`src/rtl/div_unit.sv`:
```
// Iterative radix-2 restoring divider for RV64M DIV/DIVU/REM/REMU and their W variants.
// Divide-by-zero and signed overflow finish in one cycle; everything else iterates W times.
//
// state | meaning
// ------+------------------------------------------------------------
// IDLE  | waiting for a request, o_ready high
// CALC  | one quotient bit per cycle, counter runs W..1
// DONE  | o_result valid and held until i_ack (or i_flush)
module div_unit (
    input  logic        clk,
    input  logic        rst,
    input  logic        i_valid,
    output logic        o_ready,
    input  logic [1:0]  i_op,
    input  logic        i_is_32,
    input  logic [63:0] i_a,
    input  logic [63:0] i_b,
    input  logic        i_flush,
    output logic        o_valid,
    input  logic        i_ack,
    output logic [63:0] o_result
);

    typedef enum logic [1:0] {
        S_IDLE = 2'd0,
        S_CALC = 2'd1,
        S_DONE = 2'd2
    } state_t;

    state_t      state, state_nx;
    logic [6:0]  cnt;
    logic [63:0] rem_q, quo_q, div_q;
    logic        neg_q, neg_r, is_rem_q, is_32_q;

    logic        op_signed, op_rem, accept, special;
    logic [63:0] a_ext, b_ext, abs_a, abs_b, min_neg, special_sel, special_val;
    logic        sign_a, sign_b, div_zero, ovf;

    logic [64:0] rem_sh;
    logic        ge;
    logic [63:0] rem_nx, quo_nx, q_fix, r_fix, fix_sel, fix_val;

    // operand preparation and special-case detection at accept
    always_comb begin
        op_signed = ~i_op[0];
        op_rem    = i_op[1];
        if (i_is_32) begin
            a_ext = op_signed ? {{32{i_a[31]}}, i_a[31:0]} : {32'd0, i_a[31:0]};
            b_ext = op_signed ? {{32{i_b[31]}}, i_b[31:0]} : {32'd0, i_b[31:0]};
        end else begin
            a_ext = i_a;
            b_ext = i_b;
        end
        sign_a   = op_signed & a_ext[63];
        sign_b   = op_signed & b_ext[63];
        abs_a    = sign_a ? (~a_ext + 64'd1) : a_ext;
        abs_b    = sign_b ? (~b_ext + 64'd1) : b_ext;
        min_neg  = i_is_32 ? 64'hFFFF_FFFF_8000_0000 : 64'h8000_0000_0000_0000;
        div_zero = (b_ext == 64'd0);
        ovf      = op_signed & (a_ext == min_neg) & (b_ext == {64{1'b1}});
        special  = div_zero | ovf;
        if (div_zero)
            special_sel = op_rem ? a_ext : {64{1'b1}};
        else
            special_sel = op_rem ? 64'd0 : a_ext;
        special_val = i_is_32 ? {{32{special_sel[31]}}, special_sel[31:0]} : special_sel;
        accept      = i_valid & o_ready & ~i_flush;
    end

    // one restoring step plus the sign/width fixup of its result
    always_comb begin
        rem_sh  = {rem_q, quo_q[63]};
        ge      = (rem_sh >= {1'b0, div_q});
        rem_nx  = ge ? (rem_sh[63:0] - div_q) : rem_sh[63:0];
        quo_nx  = {quo_q[62:0], ge};
        q_fix   = neg_q ? (~quo_nx + 64'd1) : quo_nx;
        r_fix   = neg_r ? (~rem_nx + 64'd1) : rem_nx;
        fix_sel = is_rem_q ? r_fix : q_fix;
        fix_val = is_32_q ? {{32{fix_sel[31]}}, fix_sel[31:0]} : fix_sel;
    end

    always_ff @(posedge clk) begin
        if (rst)
            state <= S_IDLE;
        else
            state <= state_nx;
    end

    always_comb begin
        state_nx = state;
        case (state)
            S_IDLE: begin
                if (accept)
                    state_nx = special ? S_DONE : S_CALC;
            end
            S_CALC: begin
                if (i_flush)
                    state_nx = S_IDLE;
                else if (cnt == 7'd1)
                    state_nx = S_DONE;
            end
            S_DONE: begin
                if (i_flush || i_ack)
                    state_nx = S_IDLE;
            end
            default: state_nx = S_IDLE;
        endcase
    end

    always_comb begin
        o_ready = (state == S_IDLE);
        o_valid = (state == S_DONE);
    end

    always_ff @(posedge clk) begin
        if (rst) begin
            cnt      <= 7'd0;
            rem_q    <= 64'd0;
            quo_q    <= 64'd0;
            div_q    <= 64'd0;
            neg_q    <= 1'b0;
            neg_r    <= 1'b0;
            is_rem_q <= 1'b0;
            is_32_q  <= 1'b0;
            o_result <= 64'd0;
        end else begin
            case (state)
                S_IDLE: begin
                    if (accept) begin
                        is_rem_q <= op_rem;
                        is_32_q  <= i_is_32;
                        neg_q    <= sign_a ^ sign_b;
                        neg_r    <= sign_a;
                        rem_q    <= 64'd0;
                        div_q    <= abs_b;
                        // W-bit dividend sits at the top so W shifts consume it
                        quo_q    <= i_is_32 ? {abs_a[31:0], 32'd0} : abs_a;
                        cnt      <= i_is_32 ? 7'd32 : 7'd64;
                        if (special)
                            o_result <= special_val;
                    end
                end
                S_CALC: begin
                    rem_q <= rem_nx;
                    quo_q <= quo_nx;
                    cnt   <= cnt - 7'd1;
                    if (cnt == 7'd1)
                        o_result <= fix_val;
                end
                default: ;
            endcase
        end
    end

endmodule
```
`config.mk`:
```
export PLATFORM = ihp-sg13g2
export DESIGN_NAME = div_unit
export DESIGN_NICKNAME = d
export VERILOG_FILES = /design/src/rtl/div_unit.sv
export SDC_FILE = /design/constraint.sdc
export NUM_CORES = 1
export LEC_CHECK = 0
export BUFFER_PORTS_ARGS = -buffer_cell sg13g2_buf_2
export CORE_ASPECT_RATIO = 2
export CORE_MARGIN = 20
export CORE_UTILIZATION = 40
export CTS_CLUSTER_DIAMETER = 100
export CTS_CLUSTER_SIZE = 6
export DETAILED_ROUTE_END_ITERATION = 8
export PLACE_DENSITY = 0.58
export SLEW_MARGIN = 20
export SYNTH_ARGS = -nofsm -noshare
export SYNTH_HDL_FRONTEND = slang
export SYNTH_SLANG_ARGS = --single-unit
```
`constraint.sdc`:
```
create_clock -name clk -period 7.55 [get_ports clk]
set_input_delay 1.51 -clock clk [delete_from_list [all_inputs] [get_ports clk]]
set_output_delay 1.51 -clock clk [all_outputs]
set_load 0.02 [all_outputs]
```
After elaboration in Yosys (flattened, before gate mapping)
Cells that the tools add are included.
{"block": "totals", "output_inout_bits": 66, "reg_bits": 269, "elab_cells": 83, "inputBits": 136}
{"block": "op_classes", "n_bitwise": 14, "add_sub_neg": 6, "n_mux": 34, "magnitude_cmp": 1, "reduce_logical": 8, "n_eq_ne": 10}
{"cell": "64-bit 2-to-1 mux", "n": 21}
{"cell": "64-bit one-hot mux with 2 select lines", "n": 3}
{"cell": "64-bit by 1-bit adder with 64-bit output (second input constant)", "n": 4}
{"cell": "64-bit inverter", "n": 4}
{"cell": "65-bit by 64-bit greater-or-equal comparator with 1-bit output", "n": 1}
{"cell": "64-bit equality test", "n": 1}
{"cell": "64-bit equality test (second input constant)", "n": 1}
{"cell": "64-bit logical NOT", "n": 1}
{"cell": "64-bit subtractor", "n": 1}
{"cell": "63-bit 2-to-1 mux", "n": 1}
{"cell": "7-bit 2-to-1 mux", "n": 2}
{"cell": "7-bit one-hot mux with 2 select lines", "n": 1}
{"cell": "2-bit 2-to-1 mux", "n": 5}
{"cell": "7-bit by 1-bit equality test with 1-bit output (second input constant)", "n": 1}
{"cell": "7-bit by 1-bit subtractor with 7-bit output (second input constant)", "n": 1}
{"cell": "1-bit bitwise AND", "n": 6}
{"cell": "2-bit by 1-bit != test with 1-bit output (second input constant)", "n": 3}
{"cell": "2-bit one-hot mux with 3 select lines", "n": 1}
{"cell": "2-bit AND reduction", "n": 2}
{"cell": "4-bit AND reduction", "n": 1}
{"cell": "3-bit != test (second input constant)", "n": 1}
{"cell": "3-bit AND reduction", "n": 1}
{"cell": "2-bit by 1-bit equality test with 1-bit output (second input constant)", "n": 1}
{"cell": "2-bit equality test (second input constant)", "n": 1}
{"cell": "other kinds (7)", "n": 8}

Longest topological paths before layout
Gate-level depths: netlist of run 1.
{"block": "depth", "depth_word": 9, "depth_mapped": 30, "mapped_depth_nobuf": 19}

Least setup slack after synthesis of run 1
No wires, ideal clock.
{"block": "synth_timing", "path_type": "input port to flip-flop", "from": "input port i_b[0]", "to": "register o_result[47]", "slack_ns": 2.926, "arrival_ns": 4.502, "required_ns": 7.429, "setup_time_ns": 0.121, "cell_stages": 27, "path_cell_list": "buf_2 -> nor4_1 -> and4_1 -> buf_1 -> and4_1 -> buf_1 -> and4_1 -> buf_2 -> nand4_1 -> buf_2 -> nor4_1 -> and4_1 -> nand2b_2 -> nor3_1 -> nand3b_1 -> buf_4 -> nor2b_1 -> buf_4 -> inv_2 -> a21oi_1 -> a21o_1 -> buf_2 -> and2_1 -> buf_1 -> nand3_1 -> nand4_1 -> nor2b_1"}
{"block": "synth_between", "elab_chain_cells": 8, "word_cells_on_any_way": 13, "cone_classes": "2 x eq/ne; 7 x mux; 2 x bitwise; 2 x reduce/logical"}
{"element": "from (decl)", "line": "17", "text": "input logic [63:0] i_b,"}
{"element": "64-bit 2-to-1 mux", "line": "49", "text": "b_ext = op_signed ? {{32{i_b[31]}}, i_b[31:0]} : {32'd0, i_b[31:0]};"}
{"element": "64-bit 2-to-1 mux *", "line": "47", "text": "if (i_is_32) begin"}
{"element": "64-bit logical NOT", "line": "59", "text": "div_zero = (b_ext == 64'd0);"}
{"element": "64-bit 2-to-1 mux", "line": "62", "text": "if (div_zero)"}
{"element": "64-bit 2-to-1 mux", "line": "66", "text": "special_val = i_is_32 ? {{32{special_sel[31]}}, special_sel[31:0]} : special_sel;"}
{"element": "64-bit 2-to-1 mux", "line": "139", "text": "if (special)"}
{"element": "64-bit 2-to-1 mux", "line": "129", "text": "if (accept) begin"}
{"element": "64-bit one-hot mux with 2 select lines", "line": "127", "text": "case (state)"}
{"element": "to (signal assigned)", "line": "140", "text": "o_result <= special_val;"}
{"element": "to (signal assigned)", "line": "148", "text": "o_result <= fix_val;"}
{"element": "to (decl)", "line": "21", "text": "output logic [63:0] o_result"}
Mark *: on every way between the ends. The rest lies on a longest branch, timed or not. The select of a mux whose other input is x is not followed.
A chain may end at the register's enable or synchronous reset.

Worst setup path after layout of run 1
{"block": "layout_timing", "from": "input port i_b[1]", "to": "register o_result[56]"}
The elaborated chain is that of the path after synthesis.

==> metrics.txt, run 1 <==
status=finished, final reports clean; Metal3 WL post-DR=57.7 mm; Die Y=539 um; CTS resizes=0; fraction of layout cells with a size suffix above 1=6.34%; clk slew on worst S/H paths=20 ps; DRC viols=0; Comb power frac=15.7%; RD Place Congestion=0.574; endpoints failing hold=0; Final Max Tran Viols=0; Setup-failing EPs final=0; Metal4 Routed Length=17.5 mm; Post-CTS Hold Buffers=0; max-fanout violation count=0; Mean Syn Cell Area=11.9 um^2; core box area=123000 um^2; vias in the first global route=27900; max_slew headroom=65.6%; n_diodes=0; synth unique cells=37; TritonCTS buffer count=54; Root Driver=buf_16; WL Metal2=75.5 mm; tap cells=0; overall routed net length=151 mm; worst-case hold slack=303 ps; Max clock buf depth=3; switch share=24.0%; Int Power=3.33 mW; initial cell density of the core=40.4%; Sw Pwr=1.05 mW; initial antenna violation count=4; CP endpoint kind=flip-flop; yosys warns=1; synth-to-layout area growth=7.79%; Mapped Cells=4195; die width=290 um; critical path peak fanout=8; largest net degree at the start of global routing=9; overall power=4.38 mW; top cells by area, synth=dfrbpq_1 26%, o21ai_1 8.4%, nor2_1 7.4%, buf_1 6.9%, a21oi_1 6.6%; routed vias/inst=6.77; R2R Setup Slk=2170 ps; WP data arrival=5920 ps; Seq/Total Area, Yosys=26.4%; clock latency on the worst-skew pair=290 ps; IO Port Bufs=201; most frequent cells after synthesis=508 x nor2_1, 477 x buf_1, 461 x o21ai_1; IO Count=202; FP Rows=131; RSZ-0062 raised after global routing=no; Worst Setup Path Type=in2reg; worst slew pin tran=863 ps; nets=4584; Tmin final=5760 ps; via count=30100; kind of start point of the critical path=input port; grt total ovfl=0; Setup TNS Final=0 ps; DP HPWL=127 mm; ys flop type=dfrbpq_1; dpl cells=4392; first-pass GRT wire length=217 mm; Worst Path Required=7710 ps; VDD IR max=4.67 mV; Yosys top cell area share=26.4%; flops & latches, synth=269; count leader, synth=nor2_1; leak pwr=4510 nW; Worst Skew=12.4 ps; Starting DRT DRC Count=2617; Netlist Area Pre-Place=49800 um^2; max-cap viol count=0; Tcrit/Tclk final=76.3%; Antenna Violating Nets Remaining=0; GRT Util Overall=12.4%; Sequential Power Share=46.8%; clock sinks=269; deepest level of the CTS H-tree=3; HP Class=reg2reg; CTS tree=done; setup bufs post-CTS=0; Max Freq=174 MHz; pwr dens=81.5 nW/um^2; DR pass1 iterations=5; DIE AREA=156000 um^2; Clk network pwr share=37.5%; Final Non-Filler Cells=4450; mean routed wirelength per cell=34.0 um; largest area contributor in the netlist=dfrbpq_1
==> state kept, by name, summed over array words and instances (netlist names) <==
name and flops:
neg_q 1, cnt 7, state 2, o_result 64
rem_q 64, is_rem_q 1, quo_q 64, neg_r 1
div_q 64, is_32_q 1
==> cell type report <==
cell class / count / area, um^2
Clock buffer: 57 / 2590
Clock inverter: 1 / 5.44
Timing Repair Buffer: 528 / 4200
Sequential cell: 269 / 13200
Fill cell: 8092 / 69600
Tie cell: 269 / 1950
Inverter: 146 / 798
Multi-Input combinational cell: 3180 / 31000
==> per-layer routing <==
metal | part of all wire, % | global-route usage, %
Metal2 | 50 | 32.6
Metal3 | 38 | 16.5
Metal4 | 12 | 2.59
Metal5 | 0.23 | 0.0437
==> critical path, stage by stage <==
cell and delay [ps]:
buf_2 90, nor4_1 270, and4_1 250, and4_1 200
and4_1 220, nand4_1 220, nor4_1 280, and4_1 250
nand2b_2 80, nor3_1 170, nand3b_1 360, nor2b_1 480
nor2b_1 230, a22oi_1 150, buf_1 260, buf_1 260
buf_1 250, buf_1 210, o21ai_1 90, a21oi_1 80
==> cells by family (layout without fill, tap and decap cells) <==
group / count (synthesis) / count (layout) / share of synthesized area, %
other: 1 / 269 / 0.0146
xor gates and xnor gates: 345 / 345 / 10.0
muxes: 15 / 15 / 0.546
and+or+nand+nor: 1724 / 1724 / 29.8
AOI/OAI and AO/OA: 1096 / 1096 / 21.8
buffers and inverters: 745 / 732 / 11.3
DFF: 269 / 269 / 26.4
==> per-stage QoR <==
stage | utilization [%] | worst slack [ps] | cell area (um^2)
after floorplan | - | 2930 | 51800
after CTS | 43.6 | 1880 | 53700
after detailed placement | 41.5 | 1540 | 51100
final | 43.6 | 1790 | 53700
after global placement | 41.5 | 1580 | 51100
after global routing | 43.6 | 1400 | 53700
==> worst paths after layout <==
kind,startpoint,end,cells past startpoint
setup / recovery,i_b[1],o_result[56],20
hold / removal,cnt[6],cnt[6],2
setup reg to reg,quo_q[63],o_result[61],25
hold reg to reg,cnt[6],cnt[6],2
==> layout by cell type, fill, tap and decap left out, drive strengths merged <==
cell type	Yosys	layout
a22oi	122	122
and4	18	18
and2	65	65
or4	22	22
a21o	67	67
a221oi	82	82
dfrbpq	269	269
nand2	374	374
inv	146	147
buf	599	585
nor4	57	57
nor2b	111	111
or2	48	48
xnor2	225	225
nand2b	115	115
mux2	15	15
and3	18	18
a21oi	364	364
nand3b	33	33
xor2	120	120
nand4	55	55
or3	21	21
tiehi	1	269
nor2	509	509
o21ai	461	461
nor3	174	174
nand3	104	104
==> power by group through the flow <==
stage,combinational [mW],clock [mW],sequential (mW)
CTS,0.676,1.64,2.05
detailed placement,0.673,0,2.06
global route,0.752,1.70,2.06
global placement,0.673,0,2.06
finish,0.686,1.64,2.05
floorplan,0.497,0,2.03
(Power assumes the default switching activity.)
==> run 2: changes to the inputs <==
- PLACE_DENSITY: 0.58 -> 0.61
- clock period: 7.55 -> 5.1 ns (I/O delays scaled with it)
==> run 2 against run 1 <==
Critical endpoint is now o_result[46]. Routed wire length down 0.50%. Global-route usage down 0.083 points. Sequential power up 48%. Design area up 2.2%. Sequential share of layout area down 0.53 points. Non-clock buffer count up 137.
==> metrics.txt, run 2 (same netlist as run 1, synthesis figures left out) <==
status=finished, final reports clean; CP endpoint kind=flip-flop; WP data arrival=4810 ps (-1110 ps); endpoints failing hold=0 (unchanged); Tmin final=4650 ps; Max clock buf depth=3 (unchanged); kind of start point of the critical path=flip-flop; overall power=6.50 mW (+48%); max-cap viol count=0 (unchanged); leak pwr=4460 nW (-0.97%); most common cell after layout, fill and taps aside=nor2_1; Setup TNS Final=0 ps (unchanged); HP Class=reg2reg; initial antenna violation count=1 (-3); routed vias/inst=6.62 (-2.2%); Die Y=539 um (unchanged); largest net degree at the start of global routing=9 (unchanged); Starting DRT DRC Count=2717 (+3.8%); max_slew headroom=73.6% (+8.0 points); Final Max Tran Viols=0 (unchanged); GRT Util Overall=12.3% (-0.083 points); GR Util Metal2=32.1% (-0.45 points); clock sinks=269 (unchanged); tap cells=0 (unchanged); clock latency on the worst-skew pair=300 ps (about the same); reg2reg start=div_q[50]; CTS tree=done; RSZ-0062 raised after global routing=no; Post-Place Cell Area=52300 um^2 (+2.3%); dpl cells=4529 (+3.1%); Max Freq=215 MHz; overall routed net length=150 mm (-0.50%); post-route cell area=54900 um^2 (+2.2%); Root Driver=buf_16; IO Count=202 (unchanged); first-pass GRT wire length=216 mm (-0.56%); RD Place Congestion=0.637 (+11%); grt total ovfl=0 (unchanged); pwr dens=118 nW/um^2 (+45%); deepest level of the CTS H-tree=3 (unchanged); critical path peak fanout=8 (unchanged); Setup-failing EPs final=0 (unchanged); DIE AREA=156000 um^2 (unchanged); mean routed wirelength per cell=32.8 um (-3.5%); R2R Setup Slk=450 ps (-1720 ps); setup bufs post-CTS=0 (unchanged); Setup Slack @ Placement=362 ps (-1180 ps); IO Port Bufs=201 (unchanged); Worst Setup Path Type=reg2reg; via count=30400 (+0.76%); Hold Crit Start=o_result[25]; fraction of layout cells with a size suffix above 1=7.11% (+0.77 points); max incr delay on CP=310 ps (-170 ps); FP Rows=131 (unchanged); Post-CTS Hold Buffers=0 (unchanged); Final Non-Filler Cells=4587 (+3.1%); GR Layer Usage Metal3=16.3% (-0.17 points); Crit-path slowest cell=nor4_1; n_diodes=0 (unchanged); core box area=123000 um^2 (unchanged); nets=4721 (+3.0%); Tcrit/Tclk final=91.2%; Worst Setup SP=div_q[50]; worst slew pin tran=661 ps (-202 ps); vias in the first global route=27900 (-0.093%); clk slew on worst S/H paths=20 ps (about the same); post-route worst setup slack=450 ps (-1340 ps); Worst Path Required=5260 ps (-2450 ps); Fillers=7950 (-1.8%); initial cell density of the core=40.4% (unchanged); grt Metal4 use=2.94% (+0.35 points); VDD IR max=2.90 mV (-38%); CTS resizes=0 (unchanged); TritonCTS buffer count=54 (unchanged); synth-to-layout area growth=10.2%; DP HPWL=127 mm (-0.32%); Antenna Violating Nets Remaining=0 (unchanged); DRC viols=0 (unchanged); commonest non-fill, non-tap cells in the layout=508 x nor2_1, 461 x o21ai_1, 418 x buf_1; die width=290 um (unchanged); DR pass1 iterations=5 (unchanged); most frequent CP cell=buf_2; busiest grt layer=Metal2; max-fanout violation count=0 (unchanged); Worst Skew=16.5 ps (+4.14 ps)
run 2: routing by layer:
layer	vias up	routed length [um]
Metal5	-	203
Metal4	37	18300
Metal3	1440	56900
Metal2	14100	74900
Metal1	14800	-
run 2: per-stage QoR:
| stage | hold slack [ps] | utilization, % |
|---|---|---|
| after floorplan | 275 | - |
| after global placement | 290 | 42.4 |
| after detailed placement | 291 | 42.4 |
| after CTS | 298 | 44.5 |
| after global routing | 314 | 44.5 |
| final | 297 | 44.5 |
run 2: worst max-delay path, delay by kind of cell, from the launching register on:
kind	cells	cell delay, ps
compound gates	6	830
xor+xnor	1	140
buf+inv	12	1540
flops	1	280
simple gates	10	1730
run 2: power breakdown:
part           internal (mW)  total, mW  switching, mW
clock                   1.62       2.43          0.800
sequential              2.96       3.03         0.0694
combinational          0.355       1.05          0.690
total                   4.94       6.50           1.56
run 2: path summary, 6_finish.rpt:
check                 end  depth (start not counted)
min          o_result[25]                          2
max reg2reg  o_result[46]                         29
min reg2reg  o_result[25]                          2
max          o_result[46]                         29
run 2: area by class of cell:
type,instances,area (um^2),area share [%]
Inverter,146,798,1.45
Multi-Input combinational cell,3180,31000,56.5
Tie cell,269,1950,3.56
Clock inverter,1,5.44,0.00991
Sequential cell,269,13200,24.0
Clock buffer,57,2590,4.71
Timing Repair Buffer,665,5390,9.81
